<file path="src/rtl/tmds_decoder.sv">
// TMDS receive channel: bit-slip alignment on control tokens, then per-symbol decode to pixel byte or control value.
module tmds_decoder #(
  parameter int LOCK_COUNT = 8,
  parameter int SEARCH_LEN = 1024,
  parameter int LOSS_LEN   = 4096
) (
  input  logic       clk,
  input  logic       reset,
  input  logic [9:0] sym_in,
  input  logic       sym_valid,
  output logic [7:0] data_out,
  output logic [1:0] ctrl_out,
  output logic       de_out,
  output logic       out_valid,
  output logic       locked,
  output logic [3:0] slip
);

  localparam int RW   = $clog2(LOCK_COUNT) + 1;
  localparam int GMAX = (LOSS_LEN > SEARCH_LEN) ? LOSS_LEN : SEARCH_LEN;
  localparam int GW   = $clog2(GMAX) + 1;

  typedef enum logic {SEARCH, LOCKED} state_t;

  state_t        state;
  logic [9:0]    prev;
  logic [RW-1:0] ctl_run;
  logic [GW-1:0] gap;

  logic [19:0]   cat;
  logic [9:0]    w;
  logic          is_ctl;
  logic [1:0]    ctl_val;
  logic [7:0]    q;
  logic [7:0]    d;
  logic [RW-1:0] run_nx;
  logic [GW-1:0] gap_nx;

  always_comb begin
    cat = {sym_in, prev};
    w   = 10'(cat >> slip);

    is_ctl  = 1'b1;
    ctl_val = 2'b00;
    case (w)
      10'h354: ctl_val = 2'b00;
      10'h0AB: ctl_val = 2'b01;
      10'h154: ctl_val = 2'b10;
      10'h2AB: ctl_val = 2'b11;
      default: is_ctl  = 1'b0;
    endcase

    q    = w[9] ? ~w[7:0] : w[7:0];
    d    = '0;
    d[0] = q[0];
    for (int unsigned i = 1; i < 8; i++) begin
      d[i] = w[8] ? (q[i] ^ q[i-1]) : ~(q[i] ^ q[i-1]);
    end

    if (is_ctl) begin
      run_nx = (ctl_run >= RW'(LOCK_COUNT)) ? ctl_run : ctl_run + 1'b1;
      gap_nx = '0;
    end else begin
      run_nx = '0;
      gap_nx = (gap == '1) ? gap : gap + 1'b1;
    end
  end

  always_ff @(posedge clk) begin
    if (reset) begin
      state     <= SEARCH;
      prev      <= '0;
      ctl_run   <= '0;
      gap       <= '0;
      data_out  <= '0;
      ctrl_out  <= '0;
      de_out    <= 1'b0;
      out_valid <= 1'b0;
      locked    <= 1'b0;
      slip      <= '0;
    end else begin
      out_valid <= sym_valid;
      if (sym_valid) begin
        prev    <= sym_in;
        ctl_run <= run_nx;
        gap     <= gap_nx;
        if (is_ctl) begin
          de_out   <= 1'b0;
          ctrl_out <= ctl_val;
        end else begin
          de_out   <= 1'b1;
          data_out <= d;
        end
        case (state)
          SEARCH: begin
            if (is_ctl && (run_nx >= RW'(LOCK_COUNT))) begin
              state  <= LOCKED;
              locked <= 1'b1;
            end else if (gap_nx >= GW'(SEARCH_LEN)) begin
              slip    <= (slip == 4'd9) ? 4'd0 : slip + 4'd1;
              gap     <= '0;
              ctl_run <= '0;
            end
          end
          LOCKED: begin
            if (gap_nx >= GW'(LOSS_LEN)) begin
              state   <= SEARCH;
              locked  <= 1'b0;
              ctl_run <= '0;
              gap     <= '0;
            end
          end
          default: state <= SEARCH;
        endcase
      end
    end
  end

endmodule
</file>
<file path="config.mk">
export PLATFORM = asap7
export DESIGN_NAME = tmds_decoder
export DESIGN_NICKNAME = d
export VERILOG_FILES = /design/src/rtl/tmds_decoder.sv
export SDC_FILE = /design/constraint.sdc
export NUM_CORES = 1
export LEC_CHECK = 0
export ABC_AREA = 1
export BUFFER_PORTS_ARGS = -buffer_cell BUFx2_ASAP7_75t_R
export CAP_MARGIN = 20
export CORE_UTILIZATION = 60
export CORNER = BC
export CTS_CLUSTER_DIAMETER = 25
export DETAILED_ROUTE_END_ITERATION = 12
export MAX_ROUTING_LAYER = M5
export PLACE_DENSITY_LB_ADDON = 0.08
export SYNTH_ARGS = -nofsm -noshare
export SYNTH_HDL_FRONTEND = slang
export SYNTH_SLANG_ARGS = --single-unit
</file>
<file path="constraint.sdc">
# times in ps, capacitances in fF
create_clock -name clk -period 384 [get_ports clk]
set_input_delay 19.2 -clock clk [delete_from_list [all_inputs] [get_ports clk]]
set_output_delay 19.2 -clock clk [all_outputs]
set_load 0.5 [all_outputs]
</file>
==> results of run 1 <==
power by group:
part / internal (mW) / switching (mW)
logic: 0.0417 / 0.0592
registers: 0.180 / 0.00703
clock network: 0.0754 / 0.0581
total: 0.297 / 0.124
layout make-up:
type,count,area (µm²)
flip-flops and latches,44,12.8
well taps,78,2.27
clock buffers,8,1.14
inverters,91,4.18
repair buffers,54,4.39
fillers,665,39.5
multi-input cells,438,48.8
sequential cells by signal, indices dropped and copies added (netlist names):
signal	count
slip	4
ctl_run	4
prev	10
data_out	8
de_out	1
ctrl_out	2
out_valid	1
locked	1
gap	12
state	1
final timing paths:
check / cells past startpoint / to / from
hold reg to reg: 1 / gap[5] / gap[5]
setup / recovery: 16 / gap[3] / slip[0]
hold / removal: 3 / prev[9] / sym_in[9]
setup reg to reg: 16 / gap[3] / slip[0]
metrics by stage:
| step | setup slack (ps) | cells | power (mW) | instance area (µm²) | hold WS (ps) |
|---|---|---|---|---|---|
| 5_1_grt | 14.1 | 713 | 0.432 | 73.6 | 0.998 |
| 3_3_place_gp | 40.4 | 695 | 0.292 | 71.8 | 35.7 |
| 2_1_floorplan | 105 | 606 | 0.276 | 70.1 | 21.8 |
| 6_report | 28.5 | 713 | 0.422 | 73.6 | 2.32 |
| 4_1_cts | 32.5 | 713 | 0.424 | 73.6 | 1.64 |
| 3_5_place_dp | 35.8 | 695 | 0.293 | 71.8 | 35.8 |
layer usage:
layer	wire length (µm)	global-route usage, %
M2	521	23.5
M3	722	22.6
M4	90	2.19
M5	19	1.68
M6	0	-
M7	0	-
worst max-delay path, stage by stage, from the launching register on:
cell and delay (ps):
DFFHQNx2 67, BUFx6f 27, BUFx6f 22, NOR2x1 15, OAI21x1 16, AOI21x1 14
INVx1 10, NAND2x1 8, NOR2x1 20, NOR2x1 17, NAND2x1 13, OAI21x1 13
NAND2x2 15, NAND2x2 20, INVx4 18, OAI21x1 24, OAI22x1 13
placed cells by master, fill, tap and decap left out, types with 10 or more instances in the layout:
master    netlist  layout
AOI21x1        85      85
INVx1          83      83
NAND2x1        83      83
OAI21x1        83      83
NOR2x1         50      50
DFFHQNx1       44      43
BUFx2          11      40
AO21x1         18      18
XOR2x2         17      17
NOR2x2         13      13
AND3x1         12      12
NAND3x1        12      12
NAND2x2        12      12
OAI22x1        12      12
AO22x1         11      11
BUFx3           4      11
AND2x2         10      10
cells by family (layout without fill, tap and decap cells):
kind of cell | Yosys count | count (layout) | share of synthesized area (%)
buffers and inverters | 124 | 153 | 12.1
XOR/XNOR | 18 | 18 | 4.12
flip-flops | 44 | 44 | 18.3
AO/OA/AOI/OAI | 217 | 217 | 36.1
AND/OR/NAND/NOR | 203 | 203 | 29.4
==> run metrics, run 1 <==
status complete, no violations; most common cell in the synthesized netlist AOI21x1; register area share after synthesis 18.3%; commonest cells in the netlist 85 x AOI21x1, 83 x INVx1, 83 x NAND2x1, 83 x OAI21x1, 50 x NOR2x1; # DRC 0; Startpoint Class flop; Yosys reg bits 44; CTS sink cnt 44; final worst-path cycle share 92.6%; Root Driver BUFx4; Slew @ Worst Pin 97.9 ps; core area 113 µm²; CP arrival 387 ps; syn_nets 619; initial DRC count 58; Post-CTS Setup Bufs 0; Hold Crit Class in2reg; Max Clk Rate 2.81 GHz; Cells after Synth 606; worst reg2reg setup slack 28 ps; CP endpoint kind flop; CTS resizes 0; DR WL/cell 1.90 µm; predominant post-synthesis flop cell DFFHQNx1; total track usage 13.6%; proportion of layout cells with a drive suffix above 1 20.8%; async set-reset flop share out of synthesis 0%; hold buffers post-CTS 10; hold violation count in the final report 0; maxcap violations 0; number of diodes 0; Initial Util 62.0%; Synth top area share 18.3%; Pwr Density 5730 mW/mm²; largest net degree at the start of global routing 39; DR vias/cell 6.96; DR pass1 iterations 4; port bufs 29; TritonCTS Buffers 5; num ports 30; Core Rows 39; synth unique cells 35; Ys Warns 1; relative slew slack 69.4%; global-route wire length before repair 2230 µm; clock tree from TritonCTS built; Avg Inst Size Synth 0.116 µm²; Leak Pwr 46.7 nW; CTS clk-pin slew, worst paths 19 ps; Clock Path Buffers 2; Final Wtd Congestion 0.633; fin crit period 356 ps; vias post-DR 4965; antenna-violating nets left 0; GRT overflow 0; # H-tree levels 2; Layout Utilization 65.1%; Synth Cell Area 70.1 µm²; total die area 164 µm²; WL final 1350 µm; Final setup viols 0; Critical Path RT 415 ps; vias in the first global route 4756; Max Slew Vio Count 0; Clk Latency, worst-skew pair 43 ps; Final TNS setup 0 ps; Detail Placement HPWL 1120 µm; crit-path max FO 17; Area Overhead vs Synth 5.03%; Yosys top cell by area DFFHQNx1; Die W 12.8 µm; Synth area leaders DFFHQNx1 18%, AOI21x1 14%, OAI21x1 14%; maximum VDD drop 4.79 mV; RSZ-0062 raised after global routing false; Clock Skew 2.55 ps; Die H 12.8 µm; fin nets 647; WS Path Type reg2reg
Note: power is estimated with default switching activity, not from simulation.
==> inputs of run 2 (changes only) <==
- ABC_AREA: 1 -> 0
==> run metrics, run 2 <==
status complete, no violations (unchanged); Max Clk Rate 3.00 GHz (was 2.81 GHz); async set-reset flop share out of synthesis 0% (unchanged); most frequent cells in the layout 49 x INVx1, 44 x DFFHQNx1, 40 x BUFx2 (was 85 x AOI21x1, 83 x INVx1, 83 x NAND2x1, 83 x OAI21x1, 50 x NOR2x1); proportion of layout cells with a drive suffix above 1 41.0% (was 20.8%); Max Slew Vio Count 0 (unchanged); Core Rows 33 (was 39); total die area 122 µm² (was 164 µm²); DR vias/cell 7.36 (was 6.96); Critical Path RT 418 ps (was 415 ps); largest register by flop count gap (unchanged); vias in the first global route 3364 (was 4756); Flop pwr share 43.0% (was 44.4%); Yosys reg bits 44 (unchanged); setup ws final 50.9 ps (was 28.5 ps); final worst-path cycle share 86.7% (was 92.6%); routed length on M2 365 µm (was 521 µm); top layer in use M5 (unchanged); Cell Chain, Critical Path BUFx3 > NOR2x1 > OA211x2 > AO21x1 > OA31x2 > OA211x2 > AND4x2 > AOI22x1 > AND2x2 > AO32x1 (was BUFx6f > BUFx6f > NOR2x1 > OAI21x1 > AOI21x1 > INVx1 > NAND2x1 > NOR2x1 > NOR2x1 > NAND2x1 > OAI21x1 > NAND2x2 > NAND2x2 > INVx4 > OAI21x1 > OAI22x1); Avg Inst Size Synth 0.120 µm² (was 0.116 µm²); fin crit period 333 ps (was 356 ps); antenna-violating nets left 0 (unchanged); CTS resizes 0 (unchanged); CTS clk-pin slew, worst paths 34 ps (was 19 ps); clock share of power 36.7% (was 31.7%); slowest cell delay on critical path 49 ps (was 67 ps); Die W 11.0 µm (was 12.8 µm); fin nets 444 (was 647); # H-tree levels 2 (unchanged); Startpoint Class flop (unchanged); register area share after synthesis 26.3% (was 18.3%); syn_nets 421 (was 619); Ys Warns 1 (unchanged); Synth Cell Area 48.9 µm² (was 70.1 µm²); pre-CTS WS 58.4 ps (was 35.8 ps); GRT overflow 0 (unchanged); CP top delay family compound AO/OA/AOI/OAI gates (was simple AND/OR/NAND/NOR gates); combinational group share of total power 20.3% (was 23.9%); CP endpoint kind flop (unchanged); num ports 30 (unchanged); synth unique cells 41 (was 35); Power, Total 429 µW (was 422 µW); Switch Pwr 108 µW (was 124 µW); Die H 11.0 µm (was 12.8 µm); total track usage 12.1% (was 13.6%); crit-path max FO 17 (unchanged); DP Area 51.1 µm² (was 71.8 µm²); Detail Placement HPWL 684 µm (was 1120 µm); slowest CP cell DFFHQNx1 (was DFFHQNx2); M3 routed WL 440 µm (was 722 µm); most used cell, CP OA211x2; largest net degree at the start of global routing 47 (was 39); vias post-DR 3667 (was 4965); commonest cells in the netlist 49 x INVx1, 44 x DFFHQNx1, 39 x NAND2x1, 37 x OA211x2, 26 x OA21x2 (was 85 x AOI21x1, 83 x INVx1, 83 x NAND2x1, 83 x OAI21x1, 50 x NOR2x1); # DRC 0 (unchanged); worst path buffer plus inverter count 1 (was 4); Post-CTS Setup Bufs 0 (unchanged); Cells after Synth 408 (was 606); Regs by FF count gap x12, prev x10, data_out x8 (unchanged); hold violation count in the final report 0 (unchanged); WL final 906 µm (was 1350 µm); CP arrival 367 ps (was 387 ps); DR pass1 iterations 3 (was 4); Synth area leaders DFFHQNx1 26%, OA211x2 8.8%, NAND2x1 7.0% (was DFFHQNx1 18%, AOI21x1 14%, OAI21x1 14%); Slew @ Worst Pin 103 ps (was 97.9 ps); Sw Ratio 25.2% (was 29.5%); predominant post-synthesis flop cell DFFHQNx1 (unchanged); Root Driver BUFx2 (was BUFx4); commonest non-fill, non-tap cell in the layout INVx1 (was AOI21x1); Pint 320 µW (was 297 µW); Synth top area share 26.3% (was 18.3%); Area Overhead vs Synth 8.23% (was 5.03%); # fillers 452 (was 665); Clk Latency, worst-skew pair 43 ps (about the same); max FFs per register 12 (unchanged); Initial Util 61.2% (was 62.0%); maxcap violations 0 (unchanged); Yosys top cell by area DFFHQNx1 (unchanged); initial DRC count 72 (was 58); Pwr Density 8100 mW/mm² (was 5730 mW/mm²); Clock Path Buffers 2 (unchanged); core area 79.9 µm² (was 113 µm²); Hold Crit Class in2reg (unchanged); Final TNS setup 0 ps (unchanged); maximum VDD drop 2.92 mV (was 4.79 mV); Final Wtd Congestion 0.613 (was 0.633); clock tree from TritonCTS built (unchanged); WS Path Type reg2reg (unchanged); TritonCTS Buffers 5 (unchanged); final instance area 52.9 µm² (was 73.6 µm²); Final setup viols 0 (unchanged); relative slew slack 67.9% (was 69.4%); most common cell in the synthesized netlist INVx1 (was AOI21x1); RSZ-0062 raised after global routing false (unchanged); Leak Pwr 34.6 nW (was 46.7 nW); port bufs 29 (unchanged); number of diodes 0 (unchanged); global-route wire length before repair 1510 µm (was 2230 µm); Clock Skew 4.80 ps (was 2.55 ps); DR WL/cell 1.82 µm (was 1.90 µm); CTS sink cnt 44 (unchanged); M4 wire len 83 µm (was 90 µm)
run 2: path summary, 6_finish.rpt:
kind | from | end | slack, ps | depth (start not counted)
worst max-delay path | slip[0] | gap[3] | 51 | 10
worst min-delay path | reset | slip[3] | 8 | 4
worst max register to register | slip[0] | gap[3] | 51 | 10
worst min register to register | de_out | de_out | 50 | 2
run 2: repair_timing:
| action | in CTS | in global routing |
|---|---|---|
| endpoints found under the hold margin | 5 | 1 |
| hold buffers | 5 | 1 |
| setup endpoints to repair | 0 | 0 |
run 2: kinds of logic (layout without fill, tap and decap cells):
| group | after synthesis | count (layout) | share of synthesized area [%] |
|---|---|---|---|
| flops | 44 | 44 | 26.3 |
| buf+inv | 78 | 102 | 9.82 |
| compound gates | 139 | 139 | 33.4 |
| simple gates | 132 | 132 | 25.6 |
| xor+xnor | 15 | 15 | 4.92 |
run 2: power by group through the flow:
stage          clock (mW)  combinational, mW  sequential [mW]
2_1_floorplan           0             0.0729            0.190
3_3_place_gp            0             0.0853            0.191
3_5_place_dp            0             0.0858            0.191
4_1_cts             0.158             0.0871            0.184
5_1_grt             0.162             0.0909            0.185
6_report            0.157             0.0871            0.184
run 2: layout make-up:
cell class	instances	area, µm²	share of cell area [%]
flip-flops and latches	44	12.8	24.3
multi-input cells	286	31.2	59.1
clock buffers	8	1.36	2.56
repair buffers	42	3.22	6.09
well taps	66	1.92	3.64
inverters	52	2.32	4.38
run 2: worst register-to-register path, delay by kind of cell (launching register included):
family / cells / stage delay, ps
compound gates: 6 / 171
simple gates: 3 / 77
flops: 1 / 49
buf+inv: 1 / 26
run 2: metrics by stage:
step           hold slack, ps  utilization (%)  std cells
3_3_place_gp             32.5             64.0        484
5_1_grt                  7.02             66.2        498
4_1_cts                 0.189             66.1        497
2_1_floorplan            13.9                -        408
3_5_place_dp             32.7             64.0        484
6_report                 8.10             66.2        498
run 2: layer usage:
metal  vias up  GRT usage (%)
M7           -              -
M6           0              -
M5           0           1.88
M4          24           2.40
M3         197           19.2
M2        1960           21.4
M1        1486              -
==> inputs of run 3 (changes only) <==
- ABC_AREA: 0 -> 1
- clock period: 384 -> 380 ps (I/O delays scaled with it)
==> run metrics, run 3 (synthesis gave the netlist of run 1 again) <==
GRT overflow 0 (unchanged); final worst-path cycle share 94.4% (was 86.7%); antenna-violating nets left 0 (unchanged); core area 113 µm² (was 79.9 µm²); # H-tree levels 2 (unchanged); CTS resizes 0 (unchanged); Detail Placement HPWL 1100 µm (was 684 µm); num ports 30 (unchanged); Final TNS setup 0 ps (unchanged); Final setup viols 0 (unchanged); hold violation count in the final report 0 (unchanged); M4 wire len 91 µm (was 83 µm); Pwr Density 5300 mW/mm² (was 8100 mW/mm²); Core Rows 39 (was 33); Non-Filler Instances 708 (was 498); CP endpoint kind flop (unchanged); crit-path max FO 32 (was 17); most frequent cells in the layout 85 x AOI21x1, 83 x INVx1, 83 x NAND2x1, 83 x OAI21x1, 50 x NOR2x1 (was 49 x INVx1, 44 x DFFHQNx1, 40 x BUFx2); # fillers 662 (was 452); Leak Pwr 45.3 nW (was 34.6 nW); Die W 12.8 µm (was 11.0 µm); vias in the first global route 4591 (was 3364); M3 routed WL 729 µm (was 440 µm); CP arrival 389 ps (was 367 ps); DR pass1 iterations 3 (unchanged); status complete, no violations (unchanged); WL final 1350 µm (was 906 µm); maxcap violations 0 (unchanged); routed length on M2 515 µm (was 365 µm); pre-CTS WS 32.6 ps (was 58.4 ps); largest net degree at the start of global routing 39 (was 47); CTS clk-pin slew, worst paths 22 ps (was 34 ps); clock tree from TritonCTS built (unchanged); DR WL/cell 1.91 µm (was 1.82 µm); largest register by flop count gap (unchanged); proportion of layout cells with a drive suffix above 1 20.2% (was 41.0%); total track usage 13.7% (was 12.1%); Die H 12.8 µm (was 11.0 µm); setup ws final 21.4 ps (was 50.9 ps); initial DRC count 95 (was 72); maximum VDD drop 3.33 mV (was 2.92 mV); worst hold slack 3.08 ps (was 8.10 ps); dpl cells 690 (was 484); number of diodes 0 (unchanged); hold buffers post-CTS 11 (was 5); total die area 164 µm² (was 122 µm²); # DRC 0 (unchanged); fin crit period 359 ps (was 333 ps); Startpoint Class flop (unchanged); max FFs per register 12 (unchanged); Regs by FF count gap x12, prev x10, data_out x8 (unchanged); Root Driver BUFx4 (was BUFx2); Initial Util 62.0% (was 61.2%); relative slew slack 67.4% (was 67.9%); Area Overhead vs Synth 3.66% (was 8.23%); Clk Latency, worst-skew pair 45 ps (was 43 ps); fin nets 643 (was 444); CTS sink cnt 44 (unchanged); RSZ-0062 raised after global routing false (unchanged); Clock Path Buffers 2 (unchanged); commonest non-fill, non-tap cell in the layout AOI21x1 (was INVx1); Power, Total 385 µW (was 429 µW); Final Wtd Congestion 0.653 (was 0.613); Max Slew Vio Count 0 (unchanged); global-route wire length before repair 2250 µm (was 1510 µm); vias post-DR 4928 (was 3667); port bufs 29 (unchanged); top layer in use M5 (unchanged); Post-CTS Setup Bufs 0 (unchanged); Hold Crit Class in2reg (unchanged); Max Clk Rate 2.79 GHz (was 3.00 GHz); Critical Path RT 410 ps (was 418 ps); DR vias/cell 6.96 (was 7.36); TritonCTS Buffers 5 (unchanged); Clock Skew 4.72 ps (was 4.80 ps); Slew @ Worst Pin 104 ps (was 103 ps); WS Path Type reg2reg (unchanged)
## run 3: cell count changes in the layout (fill, tap and decap cells not counted), moves of 13 or more
cell	change
OAI21x1	+72
OA21x2	-21
INVx1	+34
XOR2x2	+16
NOR2x2	+13
AOI21x1	+78
XNOR2x2	-13
NAND2x1	+44
NOR2x1	+34
OA211x2	-35
## run 3: stage by stage
step,util (%),area (µm²)
after detailed placement,62.9,71.2
after global placement,62.9,71.2
after CTS,64.2,72.7
after floorplan,-,70.1
final,64.2,72.7
after global routing,64.2,72.7
## run 3: path summary, 6_finish.rpt
kind / from / end / slack [ps] / cells after the start
worst min register to register: gap[5] / gap[5] / 36 / 1
worst max-delay path: slip[0] / gap[1] / 21 / 16
worst min-delay path: sym_in[6] / prev[6] / 3 / 3
worst max register to register: slip[0] / gap[1] / 21 / 16
## run 3: power by group
part	leakage [nW]	switching [mW]	internal, mW	total [mW]
clock	0.473	0.0568	0.0365	0.0933
sequential	7.21	0.00703	0.182	0.189
combinational	37.6	0.0603	0.0423	0.103
total	45.3	0.124	0.261	0.385
## run 3: per-layer routing
| metal | track usage (%) | vias up |
|---|---|---|
| M7 | - | - |
| M6 | - | 0 |
| M5 | 1.58 | 0 |
| M4 | 2.02 | 18 |
| M3 | 22.9 | 182 |
| M2 | 24.2 | 2708 |
| M1 | - | 2020 |
## run 3: cell type report
class                   instances  area (µm²)  share of cell area [%]
repair buffers                 50        3.91                    5.38
clock buffers                   6       0.583                   0.803
multi-input cells             438        48.8                    67.2
inverters                      91        4.18                    5.76
well taps                      78        2.27                    3.13
clock inverters                 1      0.0729                   0.100
flip-flops and latches         44        12.8                    17.7
## run 3: worst max-delay path, stage by stage, from the launching register on
cell      delay [ps]
DFFHQNx2          56
BUFx6f            31
NAND2x1           28
INVx1             15
OAI21x1           15
AOI21x1           13
INVx2              8
NAND2x1            7
NOR2x1            20
NOR2x1            18
NAND2x1           13
OAI21x1           13
NAND2x2           15
NAND2x2           19
INVx4             18
OAI21x1           24
OAI22x1           12
